**src/rtl/probe_serializer.sv**
```systemverilog
// probe_serializer
//   Snapshots a parallel probe word and shifts it out as a UART-like frame:
//   one start bit (0), WIDTH payload bits LSB first, an optional even-parity
//   bit, then one stop bit (1). Every bit lasts DIV clk cycles.
//
// Parameters
//   WIDTH   payload bits per frame (1..32)
//   DIV     clk cycles per serial bit (1..256)
//   PARITY  0: no parity bit, 1: even-parity bit after the payload
//
// Ports
//   clk      sole clock, rising edge
//   rst_n    asynchronous active-low reset
//   capture  snapshot request
//   data_in  parallel word to serialize
//   sout     serial line, idles high
//   busy     high while a frame is in progress
//   done     one-cycle pulse in the cycle after the last stop-bit cycle
//   overrun  one-cycle pulse the cycle after a capture that arrived while busy
//
// Handshake: capture acts as valid and (busy == 0) acts as ready. A capture
// sampled at a rising edge while not busy is accepted and data_in is copied
// into the shadow register on that edge; a capture sampled while busy is
// dropped and reported through overrun on the next cycle. The done cycle is
// already idle, so a capture held there starts the next frame immediately.
module probe_serializer #(
    parameter int WIDTH  = 8,
    parameter int DIV    = 4,
    parameter int PARITY = 0
) (
    input  logic             clk,
    input  logic             rst_n,
    input  logic             capture,
    input  logic [WIDTH-1:0] data_in,
    output logic             sout,
    output logic             busy,
    output logic             done,
    output logic             overrun
);

    // Counter widths never drop to zero, even for DIV=1 or WIDTH=1.
    localparam int CW = (DIV > 1) ? $clog2(DIV) : 1;
    localparam int IW = (WIDTH > 1) ? $clog2(WIDTH) : 1;
    localparam logic [CW-1:0] CNT_MAX = CW'(DIV - 1);
    localparam logic [IW-1:0] IDX_MAX = IW'(WIDTH - 1);

    typedef enum logic [2:0] {
        S_IDLE  = 3'd0,
        S_START = 3'd1,
        S_DATA  = 3'd2,
        S_PAR   = 3'd3,
        S_STOP  = 3'd4
    } state_t;

    state_t           state;
    state_t           state_nxt;
    logic [CW-1:0]    bit_cnt;
    logic [IW-1:0]    bit_idx;
    logic [WIDTH-1:0] shadow;
    logic             bit_end;

    assign bit_end = (bit_cnt == CNT_MAX);

    // State register
    always_ff @(posedge clk or negedge rst_n) begin
        if (!rst_n) begin
            state <= S_IDLE;
        end else begin
            state <= state_nxt;
        end
    end

    // Next-state logic
    always_comb begin
        state_nxt = state;
        case (state)
            S_IDLE: begin
                if (capture) state_nxt = S_START;
            end
            S_START: begin
                if (bit_end) state_nxt = S_DATA;
            end
            S_DATA: begin
                if (bit_end && (bit_idx == IDX_MAX)) begin
                    state_nxt = (PARITY != 0) ? S_PAR : S_STOP;
                end
            end
            S_PAR: begin
                if (bit_end) state_nxt = S_STOP;
            end
            S_STOP: begin
                if (bit_end) state_nxt = S_IDLE;
            end
            default: state_nxt = S_IDLE;
        endcase
    end

    // Output logic: decoded straight from state so that an asynchronous
    // reset forces sout high and busy low without waiting for an edge.
    always_comb begin
        sout = 1'b1;
        busy = 1'b1;
        case (state)
            S_IDLE:  busy = 1'b0;
            S_START: sout = 1'b0;
            S_DATA:  sout = shadow[bit_idx];
            S_PAR:   sout = ^shadow;
            S_STOP:  sout = 1'b1;
            default: begin
                sout = 1'b1;
                busy = 1'b0;
            end
        endcase
    end

    // Bit timer: runs 0..DIV-1 in every non-idle state and wraps at each
    // bit boundary; parked at 0 while idle so a new frame starts aligned.
    always_ff @(posedge clk or negedge rst_n) begin
        if (!rst_n) begin
            bit_cnt <= '0;
        end else if (state == S_IDLE || bit_end) begin
            bit_cnt <= '0;
        end else begin
            bit_cnt <= bit_cnt + CW'(1);
        end
    end

    // Payload bit index, only advances inside DATA.
    always_ff @(posedge clk or negedge rst_n) begin
        if (!rst_n) begin
            bit_idx <= '0;
        end else if (state != S_DATA) begin
            bit_idx <= '0;
        end else if (bit_end) begin
            bit_idx <= (bit_idx == IDX_MAX) ? '0 : bit_idx + IW'(1);
        end
    end

    // Shadow register: loaded only on an accepted capture, so later
    // data_in changes cannot disturb the frame in flight.
    always_ff @(posedge clk or negedge rst_n) begin
        if (!rst_n) begin
            shadow <= '0;
        end else if (state == S_IDLE && capture) begin
            shadow <= data_in;
        end
    end

    // Status pulses, each one cycle wide.
    always_ff @(posedge clk or negedge rst_n) begin
        if (!rst_n) begin
            done    <= 1'b0;
            overrun <= 1'b0;
        end else begin
            done    <= (state == S_STOP) && bit_end;
            overrun <= (state != S_IDLE) && capture;
        end
    end

endmodule

```
**config.mk**
```make
export PLATFORM = asap7
export DESIGN_NAME = probe_serializer
export DESIGN_NICKNAME = d
export VERILOG_FILES = /design/src/rtl/probe_serializer.sv
export SDC_FILE = /design/constraint.sdc
export NUM_CORES = 1
export LEC_CHECK = 0
export BUFFER_PORTS_ARGS = -buffer_cell BUFx3_ASAP7_75t_R
export CAP_MARGIN = 30
export CELL_PAD_IN_SITES_DETAIL_PLACEMENT = 1
export CELL_PAD_IN_SITES_GLOBAL_PLACEMENT = 1
export CORE_MARGIN = 1.2
export CORE_UTILIZATION = 49
export CORNER = WC
export CTS_CLUSTER_SIZE = 14
export DETAILED_ROUTE_END_ITERATION = 6
export MAX_ROUTING_LAYER = M5
export PLACE_DENSITY = 0.84
export REMOVE_ABC_BUFFERS = 1
export SLEW_MARGIN = 0
export SYNTH_ARGS = -nofsm -noshare
export SYNTH_HDL_FRONTEND = slang
export SYNTH_SLANG_ARGS = --single-unit
export TNS_END_PERCENT = 5
```
**constraint.sdc**
```tcl
# times in ps, capacitances in fF
create_clock -name clk -period 760 [get_ports clk]
set_input_delay 76 -clock clk [delete_from_list [all_inputs] [get_ports clk]]
set_output_delay 76 -clock clk [all_outputs]
set_load 0.5 [all_outputs]
```
### Word-level counts from Yosys, hierarchy flattened

Cells that the tools add are included.

* flip-flop bits (word level): 18
* bits of input ports: 11

* add/sub/neg operators: 2
* reduce and logical (&&, ||, !) cells: 11
* muxes and demuxes: 14
* equal/unequal tests: 12
* magnitude comparators: 1

Operator list (count)
* $mux W3: 8
* $pmux W3 S5: 1
* $ne A2 B2 Y1 const B: 5
* $reduce_xor A8 Y1: 1
* $eq A3 B2 Y1 const B: 2
* $eq A3 B3 Y1 const B: 2
* $reduce_and A5 Y1: 1
* $logic_and A1 B1 Y1: 4
* $lt A3 B4 Y1 const B: 1
* $reduce_or A4 Y1: 1
* $add A3 B1 Y3 const B: 1
* $bmux W1 S3: 1
* $eq A3 B1 Y1 const B: 1
* $logic_not A3 Y1: 1
* $ne A3 B2 Y1 const B: 1
* $pmux W1 S3: 1
* $reduce_bool A3 Y1: 1
* $add A2 B1 Y2 const B: 1
* $eq A2 B2 Y1 const B: 1
* $mux W1: 2
* $mux W2: 1
* $reduce_bool A2 Y1: 1
* $logic_or A1 B1 Y1: 1

### Logic depth before layout (Yosys ltp)

Gate-level depths: netlist of run 1.

* word-level depth: 4
* gate-level depth with buffers: 5
* mapped depth without buffers: 4

### Worst setup path after synthesis of run 1

No wires, ideal clock.

* kind: register to output
* from: reg bit_idx[0]
* to: out sout
* arrival time: 269.1 ps
* buffers on the path: 0
* stages on the path, launching flop included: 5
* slack: 414.9 ps
* cell sequence: DFFASRHQNx1 INVx1 OA211x2 OR3x1 AO221x1

* longest elaborated chain between the ends: 3

Ends and longest elaborated chain
* start: declaration: RTL line 58 `logic [IW-1:0] bit_idx;`
* start signal: assignment: RTL line 135 `bit_idx <= (bit_idx == IDX_MAX) ? '0 : bit_idx + IW'(1);`
* $bmux W1 S3: RTL line 106 `S_DATA: sout = shadow[bit_idx];`
* $mux W1 (not written as such): RTL line 106
* $pmux W1 S3: RTL line 103 `case (state)`
* end: declaration: RTL line 35 `output logic sout,`

No other way between the ends. The select of a mux whose other input is x is not followed.

### Worst setup path after layout of run 1

* from: reg state[2]
* to: out sout

* longest elaborated chain between the ends: 2
* elaborated cells on any way between the ends: 4

Ends and longest elaborated chain
* start: declaration: RTL line 55 `state_t state;`
* start signal: assignment: RTL line 69 `state <= state_nxt;`
* $eq A3 B2 Y1 / $eq A3 B1 Y1 (equally long branches): RTL line 103
* $pmux W1 S3 (*): RTL line 103

Every way passes the cells marked *; elsewhere a longest branch is shown, timed or not.

==> impl_metrics.py, run 1 <==
metrics = {
    "run_status": {
        "outcome": "finished, final reports clean",
    },
    "grt": {
        "grtUsageTotal_pct": 7.17,
        "overflow": 0,
        "global_route_wire_length_before_repair_um": 427,
        "vias_in_the_first_global_route": 956,
        "maximum_number_of_pins_on_one_net_before_global_route_repair": 19,
    },
    "cts": {
        "post_cts_hold_buffer_count": 0,
        "h-tree-depth": 1,
        "cts_num_sinks": 18,
        "tritoncts_buffer_count": 3,
        "clk_transition_reported_paths_ps": 46,
        "post_cts_resize_count": 0,
        "cts_root_buf": "BUFx2",
        "skew_pair_late_insertion_delay_ps": 65,
        "tritoncts_clock_tree": "done",
        "max-clock-path-buffers": 2,
        "cts_setup_buffers": 0,
    },
    "sta": {
        "worst_slew_pin_slew_ps": 226,
        "grt_setup_unrepaired": "false",
        "pins_over_slew_limit": 0,
        "timing.setup.tns_ps": 0,
        "final.setup_skew_ps": 5.90,
        "hold_viol": 0,
        "finalCriticalPeriod_ps": 481,
        "post-route-period-util_pct": 63.2,
        "fmax_mhz": 2080,
        "setup_viol_count_final": 0,
        "maxSlewHeadroom_pct": 29.3,
        "setup_slack_ps": 279,
    },
    "detailed_routing": {
        "drt_first_iter_violations": 14,
        "vias": 945,
        "routedWlPerCell_um": 1.46,
        "drc": 0,
        "post_detailed_route_count_of_antenna_violating_nets": 0,
        "routed_via_density": 5.56,
        "routed_wirelength_um": 249,
        "1st_pass_router_iterations": 3,
    },
    "critical_path": {
        "crit_fanout": 11,
        "timing.critical_path.cells": "INVx1, OR3x1, AOI221x1, AO221x1, BUFx3",
        "critical_path_data_required_time_ps": 684,
        "worstSetupStartpointType": "register",
        "path_delay_family": "flip-flops",
        "timing.critical_path.to_type": "output port",
        "worstSetupPathType": "reg -> out",
        "worst-endpoint-arrival_ps": 405,
        "critical-path-slowest-cell": "DFFASRHQNx1",
        "cp.buffers_inverters": 2,
        "critical_path.max_stage_delay_ps": 147,
    },
    "logic_synthesis": {
        "synth-xor-area-share_pct": 11.0,
        "count_of_synthesis_stage_warnings_from_yosys": 1,
        "post_synth_num_cell_types": 21,
        "ys_async_sr_fraction_pct": 100,
        "synthFlopType": "DFFASRHQNx1",
        "synth_adder_area_share_pct": 0,
        "yosys_register_bits": 18,
        "synth_top_area_share_pct": 45.3,
        "post_synth_and_or_nand_nor_area_fraction_pct": 22.9,
        "synth_comb_area_leader": "simple AND/OR/NAND/NOR gates",
        "synth.largest_area_cell": "DFFASRHQNx1",
        "post_synth_inst_count": 102,
        "ys_seq_area_share_pct": 45.3,
        "synth_compound_gate_area_share_pct": 13.9,
        "synth_area_um2": 15.0,
        "synth_top_area_cells": "DFFASRHQNx1, AO21x1, NOR2x1, XNOR2x1, XNOR2x2",
        "synth_area_per_cell_um2": 0.148,
    },
    "die": {
        "design.die.area_um2": 63.1,
        "io_pins": 15,
        "initial_utilization_pct": 53.8,
        "rows": 19,
        "dieWidth_um": 7.94,
        "core_region_area_um2": 28.0,
        "die_height_um": 7.94,
    },
    "placed_design": {
        "place.port_buffers": 14,
        "preCtsSetupSlack_ps": 359,
        "post-dp-hpwl_um": 201,
        "gp_congestion": 0.481,
    },
    "power_and_ir_drop": {
        "power.ir.vdd_worst_mv": 2.71,
        "power.leakage_nw": 159,
        "power_density_nw_per_um2": 6390,
    },
    "finish": {
        "n_antenna_cell": 0,
        "multiInputGateArea_um2": 7.19,
        "final_net_count": 145,
        "layout-area-overhead-vs-synth_pct": 18.2,
        "final.fill_count": 219,
        "drive_above_1_share_pct": 29.5,
        "sequential_cell_area_um2": 6.82,
    },
    "job": {
        "timing.max_cap.violations": 0,
    },
    "worst_hold_path": {
        "hold_path.class": "in -> async",
    },
}
[synth_stat cells (all sizes together), types with 2 or more instances]
master / instances
DFFASRHQN: 18
AO21: 10
INV: 10
NOR2: 10
XNOR2: 8
NAND2: 7
OR3: 6
AND2: 5
AND3: 5
OA21: 5
BUF: 4
OR2: 4
AND4: 2
OA211: 2
XOR2: 2
[cell type report]
class	instances	share of cell area, %
clock buffer	3	1.23
sequential	18	38.4
tap	38	6.23
inverter	10	2.46
timing repair buffer	14	6.89
tie	18	4.43
multi-input combinational	69	40.4
[cells by family (layout without fill, tap and decap cells)]
kind of cell | count (synthesis) | after routing
compound gates | 20 | 20
other cells | 1 | 18
buf+inv | 14 | 27
xor+xnor | 10 | 10
simple gates | 39 | 39
flops | 18 | 18
[metal layers]
metal	up-vias	GRT usage, %	wire length [um]
M4	11	1.43	16
M7	-	-	0
M1	367	-	-
M3	38	11.1	126
M5	0	2.24	7
M2	529	12.0	98
M6	0	-	0
[state kept, by name, indices dropped and copies added, names as in the netlist]
register and count:
bit_cnt 2, bit_idx 3, done 1, overrun 1, shadow 8, state 3
[path summary, 6_finish.rpt]
path	startpoint	to	slack [ps]	depth (start not counted)
worst max-delay path	state[2]	sout	279	5
worst min-delay path	rst_n	bit_idx[2]	4	1
worst max register to register	state[2]	state[0]	360	2
worst min register to register	shadow[5]	shadow[5]	122	2
max in group asynchronous	rst_n	state[1]	724	1
min in group clk	capture	overrun	28	2
[placed cells by master, fill, tap and decap left out]
cell type,Yosys,routed
AOI221x1,1,1
OA211x2,2,2
XOR2x2,2,2
DFFASRHQNx1,18,18
NAND2x1,7,7
TIEHIx1,1,18
XNOR2x1,4,4
INVx1,10,10
OR2x2,4,4
AND3x1,5,5
OR3x1,6,6
BUFx2,0,3
OA21x2,5,5
AND4x1,2,2
AO21x1,10,10
AND2x2,5,5
OAI21x1,1,1
BUFx3,0,14
NOR2x1,10,10
XNOR2x2,4,4
AO221x1,1,1
[where the power goes]
part,total (W),internal [W],switching [W]
logic,0.0000630,0.0000383,0.0000246
registers,0.0000414,0.0000308,0.0000105
clock network,0.00000938,0.00000319,0.00000618
total,0.000114,0.0000723,0.0000413
[metrics by stage]
step | total power, W | utilization, % | std cells | hold slack [ps] | instance area (um^2)
5_1_grt | 0.000119 | 63.6 | 170 | 2.07 | 17.8
2_1_floorplan | 0.0000940 | - | 115 | 47.8 | 15.2
3_5_place_dp | 0.000105 | 62.8 | 167 | 87.0 | 17.6
4_1_cts | 0.000115 | 63.6 | 170 | 4.34 | 17.8
3_3_place_gp | 0.000104 | 62.8 | 167 | 86.3 | 17.6
6_report | 0.000114 | 63.6 | 170 | 4.37 | 17.8
No activity file was read; power rests on OpenSTA's default activity.
==> inputs of run 2 (changes only) <==
--- a/config.mk
+++ b/config.mk
@@ -10,12 +10,12 @@
 export CELL_PAD_IN_SITES_DETAIL_PLACEMENT = 1
 export CELL_PAD_IN_SITES_GLOBAL_PLACEMENT = 1
 export CORE_MARGIN = 1.2
-export CORE_UTILIZATION = 49
+export CORE_UTILIZATION = 46
 export CORNER = WC
 export CTS_CLUSTER_SIZE = 14
 export DETAILED_ROUTE_END_ITERATION = 6
 export MAX_ROUTING_LAYER = M5
-export PLACE_DENSITY = 0.84
+export PLACE_DENSITY = 0.8
 export REMOVE_ABC_BUFFERS = 1
 export SLEW_MARGIN = 0
 export SYNTH_ARGS = -nofsm -noshare
==> constraint.sdc (replaced) <==
# times in ps, capacitances in fF
create_clock -name clk -period 460 [get_ports clk]
set_input_delay 46 -clock clk [delete_from_list [all_inputs] [get_ports clk]]
set_output_delay 46 -clock clk [all_outputs]
set_load 0.5 [all_outputs]
==> run 2 against run 1 <==
  * Register-to-register slack got worse by 240 ps
  * Setup slack got worse by 260 ps
  * Critical path depth increased by 1
  * Hold slack improved by 15 ps
  * Clock power increased by 130%
  * Power increased by 74%
==> impl_metrics.py, run 2 (synthesis results as in run 1) <==
metrics = {
    "die": {
        "initial_utilization_pct": 49.1,
        "core_region_area_um2": 30.6,
        "design.die.area_um2": 65.9,
        "dieWidth_um": 8.12,
        "die_height_um": 8.12,
        "io_pins": 15,
        "rows": 20,
    },
    "finish": {
        "n_antenna_cell": 0,
        "final_util_pct": 62.5,
        "largest_register_ffs": 8,
        "drive_above_1_share_pct": 37.8,
        "largestRegisters": "shadow: 8 flops, bit_idx: 3 flops, state: 3 flops",
        "final.fill_count": 247,
        "final_net_count": 160,
        "sequential_cell_area_um2": 6.82,
        "most-common-layout-cells": "DFFASRHQNx1, TIEHIx1, BUFx2, BUFx3",
        "multiInputGateArea_um2": 7.19,
        "regMostFlops": "shadow",
        "layout-area-overhead-vs-synth_pct": 27.2,
    },
    "detailed_routing": {
        "drt_first_iter_violations": 39,
        "routed_via_density": 5.48,
        "routed_wirelength_um": 275,
        "routedWlPerCell_um": 1.46,
        "m3_routed_wirelength_um": 140,
        "drc": 0,
        "detailroute.wirelength.m4_um": 17,
        "route.layer.m2.wl_um": 107,
        "post_detailed_route_count_of_antenna_violating_nets": 0,
        "1st_pass_router_iterations": 2,
        "vias": 1031,
    },
    "critical_path": {
        "timing.critical_path.cells": "BUFx3, NAND2x1, OA211x2, OR3x1, AO221x1, BUFx3",
        "worstSetupPathType": "reg -> out",
        "critical-path-slowest-cell": "DFFASRHQNx1",
        "timing.critical_path.to_type": "output port",
        "cp.buffers_inverters": 2,
        "crit_fanout": 6,
        "worst-endpoint-arrival_ps": 397,
        "ff2ff_setup_slack_ps": 121,
        "worstSetupStartpointType": "register",
        "most_common_cell_type_on_the_critical_path": "BUFx3",
        "critical_path.max_stage_delay_ps": 102,
        "critical_path_data_required_time_ps": 414,
        "path_delay_family": "flip-flops",
    },
    "placed_design": {
        "place.port_buffers": 14,
        "gp_congestion": 0.467,
        "preCtsSetupSlack_ps": 97.8,
        "post-dp-hpwl_um": 203,
    },
    "power_and_ir_drop": {
        "power.switching_w": 0.0000713,
        "internal_power_w": 0.000127,
        "power_w": 0.000198,
        "power.switching_fraction_pct": 36.0,
        "sequentialPowerShare_pct": 34.6,
        "power.leakage_nw": 180,
        "comb_power_share_pct": 54.3,
        "power_density_nw_per_um2": 10300,
        "p_clk_share_pct": 11.1,
        "power.ir.vdd_worst_mv": 4.80,
    },
    "grt": {
        "grtUsageTotal_pct": 6.92,
        "global_route_wire_length_before_repair_um": 462,
        "maximum_number_of_pins_on_one_net_before_global_route_repair": 19,
        "vias_in_the_first_global_route": 1015,
        "overflow": 0,
    },
    "run_status": {
        "outcome": "finished, final reports clean",
    },
    "cts": {
        "cts_num_sinks": 18,
        "clk_transition_reported_paths_ps": 48,
        "max-clock-path-buffers": 2,
        "tritoncts_buffer_count": 3,
        "h-tree-depth": 1,
        "skew_pair_late_insertion_delay_ps": 66,
        "tritoncts_clock_tree": "done",
        "cts_root_buf": "BUFx2",
    },
    "sta": {
        "post-route-period-util_pct": 96.3,
        "fmax_mhz": 2260,
        "worst_slew_pin_slew_ps": 124,
        "final.setup_skew_ps": 6.18,
        "maxSlewHeadroom_pct": 61.1,
        "setup_viol_count_final": 0,
        "setup_slack_ps": 16.8,
        "hold_viol": 0,
        "finalCriticalPeriod_ps": 443,
        "timing.setup.tns_ps": 0,
        "pins_over_slew_limit": 0,
    },
    "worst_hold_path": {
        "hold_path.class": "in -> reg",
    },
    "job": {
        "timing.max_cap.violations": 0,
    },
}
[run 2: cell types whose count changed in the layout (fill, tap and decap cells not counted), sizes merged]
cell	change
BUF	+16
[run 2: final timing paths]
check / start / cells past startpoint / endpoint
max: bit_idx[2] / 6 / sout
min: capture / 3 / overrun
max reg2reg: state[2] / 4 / shadow[3]
min reg2reg: bit_idx[0] / 2 / bit_idx[0]
max in group asynchronous: rst_n / 3 / shadow[7]
min in group asynchronous: rst_n / 3 / done
[run 2: power by group through the flow]
stage	combinational (W)	sequential (W)	clock [W]
floorplan	0.0000882	0.0000670	0
global placement	0.000105	0.0000693	0
detailed placement	0.000106	0.0000695	0
CTS	0.000108	0.0000685	0.0000226
global route	0.000113	0.0000699	0.0000238
finish	0.000108	0.0000685	0.0000219
[run 2: what timing repair did]
action,4_1_cts,5_1_grt
gates resized for setup,0,1
hold buffers,11,0
hold endpoints to repair,27,0
setup endpoints to repair,0,1
setup buffers,0,2
[run 2: final cells by class]
class | count | area share, %
Clock buffer | 4 | 2.06
Sequential cell | 18 | 35.6
Inverter | 10 | 2.36
Tap cell | 40 | 6.09
Timing Repair Buffer | 29 | 12.2
Tie cell | 18 | 4.11
Multi-Input combinational cell | 69 | 37.5
[run 2: tightest hold or removal path, stage by stage]
cell and delay [ps]:
BUFx2 23, BUFx3 25, OA21x2 23
[run 2: stage by stage]
step	hold WS [ps]	instances	area (um^2)
finish	19.8	188	19.1
global route	14.2	188	19.1
CTS	17.4	186	19.0
detailed placement	58.3	171	17.8
global placement	58.0	171	17.8
floorplan	17.8	115	15.2
[run 2: per-layer routing]
layer / up-vias / part of all wire (%) / track usage, %
M7: - / 0 / -
M6: 0 / 0 / -
M5: 0 / 3.3 / 1.95
M4: 10 / 6.2 / 1.48
M3: 36 / 51 / 10.4
M2: 585 / 39 / 12.0
M1: 400 / - / -
==> inputs of run 3 (changes only) <==
--- a/config.mk
+++ b/config.mk
@@ -5,7 +5,7 @@
 export SDC_FILE = /design/constraint.sdc
 export NUM_CORES = 1
 export LEC_CHECK = 0
-export BUFFER_PORTS_ARGS = -buffer_cell BUFx3_ASAP7_75t_R
+export BUFFER_PORTS_ARGS = -buffer_cell BUFx2_ASAP7_75t_R
 export CAP_MARGIN = 30
 export CELL_PAD_IN_SITES_DETAIL_PLACEMENT = 1
 export CELL_PAD_IN_SITES_GLOBAL_PLACEMENT = 1
==> run 3 against run 2 <==
  * Wire length is 0.73% lower
  * Non-clock buffer count is 4 lower
  * Count of clock-buffer cells in the layout stayed put
  * Critical path depth is 1 lower
  * Power is 1.6% lower
  * Largest power group unchanged
  * Core utilization is 1.7 points lower
  * Sequential power hardly changed
  * Flip-flop and latch count stayed put
  * Sequential share of layout area is 0.98 points higher
  * Final area is 2.7% lower
  * Critical endpoint unchanged
  * Hold slack worse by 13 ps
==> impl_metrics.py, run 3 (synthesis results as in run 1) <==
metrics = {
    "sta": {
        "setup_slack_ps": 17.9,
        "hold_viol": 0,
        "maxSlewHeadroom_pct": 61.9,
        "worst_slew_pin_slew_ps": 122,
        "final.setup_skew_ps": 5.47,
        "post-route-period-util_pct": 96.1,
        "setup_viol_count_final": 0,
        "fmax_mhz": 2260,
        "pins_over_slew_limit": 0,
        "grt_setup_unrepaired": "false",
        "finalCriticalPeriod_ps": 442,
        "timing.setup.tns_ps": 0,
    },
    "finish": {
        "regMostFlops": "shadow",
        "drive_above_1_share_pct": 35.4,
        "layout-area-overhead-vs-synth_pct": 23.8,
        "largestRegisters": "shadow: 8 flops, bit_idx: 3 flops, state: 3 flops",
        "final_net_count": 156,
        "finish.cell_count_without_fillers": 184,
        "largest_register_ffs": 8,
        "most-common-layout-cells": "BUFx2, DFFASRHQNx1, TIEHIx1",
        "layout_commonest_cell": "BUFx2",
        "n_antenna_cell": 0,
    },
    "detailed_routing": {
        "routed_wirelength_um": 273,
        "1st_pass_router_iterations": 2,
        "drc": 0,
        "route.top_layer_used": "M5",
        "m3_routed_wirelength_um": 140,
        "detailroute.wirelength.m4_um": 11,
        "post_detailed_route_count_of_antenna_violating_nets": 0,
        "routedWlPerCell_um": 1.48,
        "vias": 1002,
        "route.layer.m2.wl_um": 108,
        "drt_first_iter_violations": 31,
        "routed_via_density": 5.45,
    },
    "die": {
        "io_pins": 15,
        "rows": 20,
        "initial_utilization_pct": 49.1,
        "design.die.area_um2": 65.9,
        "dieWidth_um": 8.12,
        "core_region_area_um2": 30.6,
        "die_height_um": 8.12,
    },
    "critical_path": {
        "worstSetupPathType": "reg -> out",
        "worst-endpoint-arrival_ps": 396,
        "critical_path_data_required_time_ps": 414,
        "timing.critical_path.to_type": "output port",
        "worstSetupStartpointType": "register",
        "crit_fanout": 8,
    },
    "cts": {
        "clk_transition_reported_paths_ps": 48,
        "cts_setup_buffers": 0,
        "cts_root_buf": "BUFx2",
        "tritoncts_clock_tree": "done",
        "tritoncts_buffer_count": 3,
        "max-clock-path-buffers": 2,
        "h-tree-depth": 1,
        "cts_num_sinks": 18,
        "skew_pair_late_insertion_delay_ps": 66,
    },
    "power_and_ir_drop": {
        "power.leakage_nw": 167,
        "power_density_nw_per_um2": 10500,
        "power.ir.vdd_worst_mv": 5.16,
        "power_w": 0.000195,
    },
    "placed_design": {
        "gp_congestion": 0.494,
        "dp.cells": 171,
        "place.port_buffers": 14,
        "preCtsSetupSlack_ps": 99.8,
        "post-dp-hpwl_um": 210,
    },
    "job": {
        "timing.max_cap.violations": 0,
    },
    "run_status": {
        "outcome": "finished, final reports clean",
    },
    "grt": {
        "global_route_wire_length_before_repair_um": 438,
        "vias_in_the_first_global_route": 974,
        "maximum_number_of_pins_on_one_net_before_global_route_repair": 19,
        "overflow": 0,
        "grtUsageTotal_pct": 6.68,
    },
    "worst_hold_path": {
        "hold_path.class": "in -> reg",
    },
}
[run 3: cell count changes in the layout (fill, tap and decap cells not counted)]
cell	delta
BUFx2	+10
INVx1	+1
INVx2	-1
BUFx3	-14
[run 3: per-layer routing]
| layer | vias to the layer above | global-route usage (%) |
|---|---|---|
| M7 | - | - |
| M6 | 0 | - |
| M5 | 0 | 1.83 |
| M1 | 393 | - |
| M3 | 30 | 10.7 |
| M2 | 569 | 11.2 |
| M4 | 10 | 1.11 |
[run 3: worst paths after layout]
path / endpoint / cells past startpoint / startpoint / slack (ps)
worst max-delay path: sout / 5 / bit_idx[2] / 18
worst min-delay path: shadow[4] / 2 / data_in[4] / 6
worst max register to register: shadow[4] / 3 / state[2] / 111
worst min register to register: shadow[1] / 2 / shadow[1] / 124
max in group asynchronous: bit_cnt[1] / 2 / rst_n / 416
min in group asynchronous: bit_idx[1] / 2 / rst_n / 8
[run 3: layout make-up]
type,instances,area [um^2]
Tie cell,18,0.787
Fill cell,244,12.0
Multi-Input combinational cell,69,7.19
Timing Repair Buffer,25,1.84
Sequential cell,18,6.82
Inverter,10,0.437
Clock buffer,4,0.394
Tap cell,40,1.17
[run 3: critical path, stage by stage (launching register included)]
cell and delay, ps:
DFFASRHQNx1 133, NAND2x1 22, OA211x2 56, OR3x1 44
AO221x1 45, BUFx2 29
[run 3: through the flow]
stage | util (%) | instance area (um^2) | hold slack, ps
after detailed placement | 57.4 | 17.6 | 71.4
after global routing | 60.9 | 18.6 | 3.05
after CTS | 59.2 | 18.1 | 0.248
after global placement | 57.4 | 17.6 | 70.9
final | 60.9 | 18.6 | 6.32
after floorplan | - | 15.2 | 17.8
[run 3: timing repair]
item,in CTS,in global routing
resized for setup,0,0
hold buffers,2,7
endpoints found under the setup margin,0,0
endpoints found under the hold margin,19,7
[run 3: where the power goes]
part	switching (W)	internal (W)	total (W)
logic	0.0000420	0.0000627	0.000105
registers	0.0000173	0.0000509	0.0000682
clock network	0.0000110	0.0000110	0.0000219
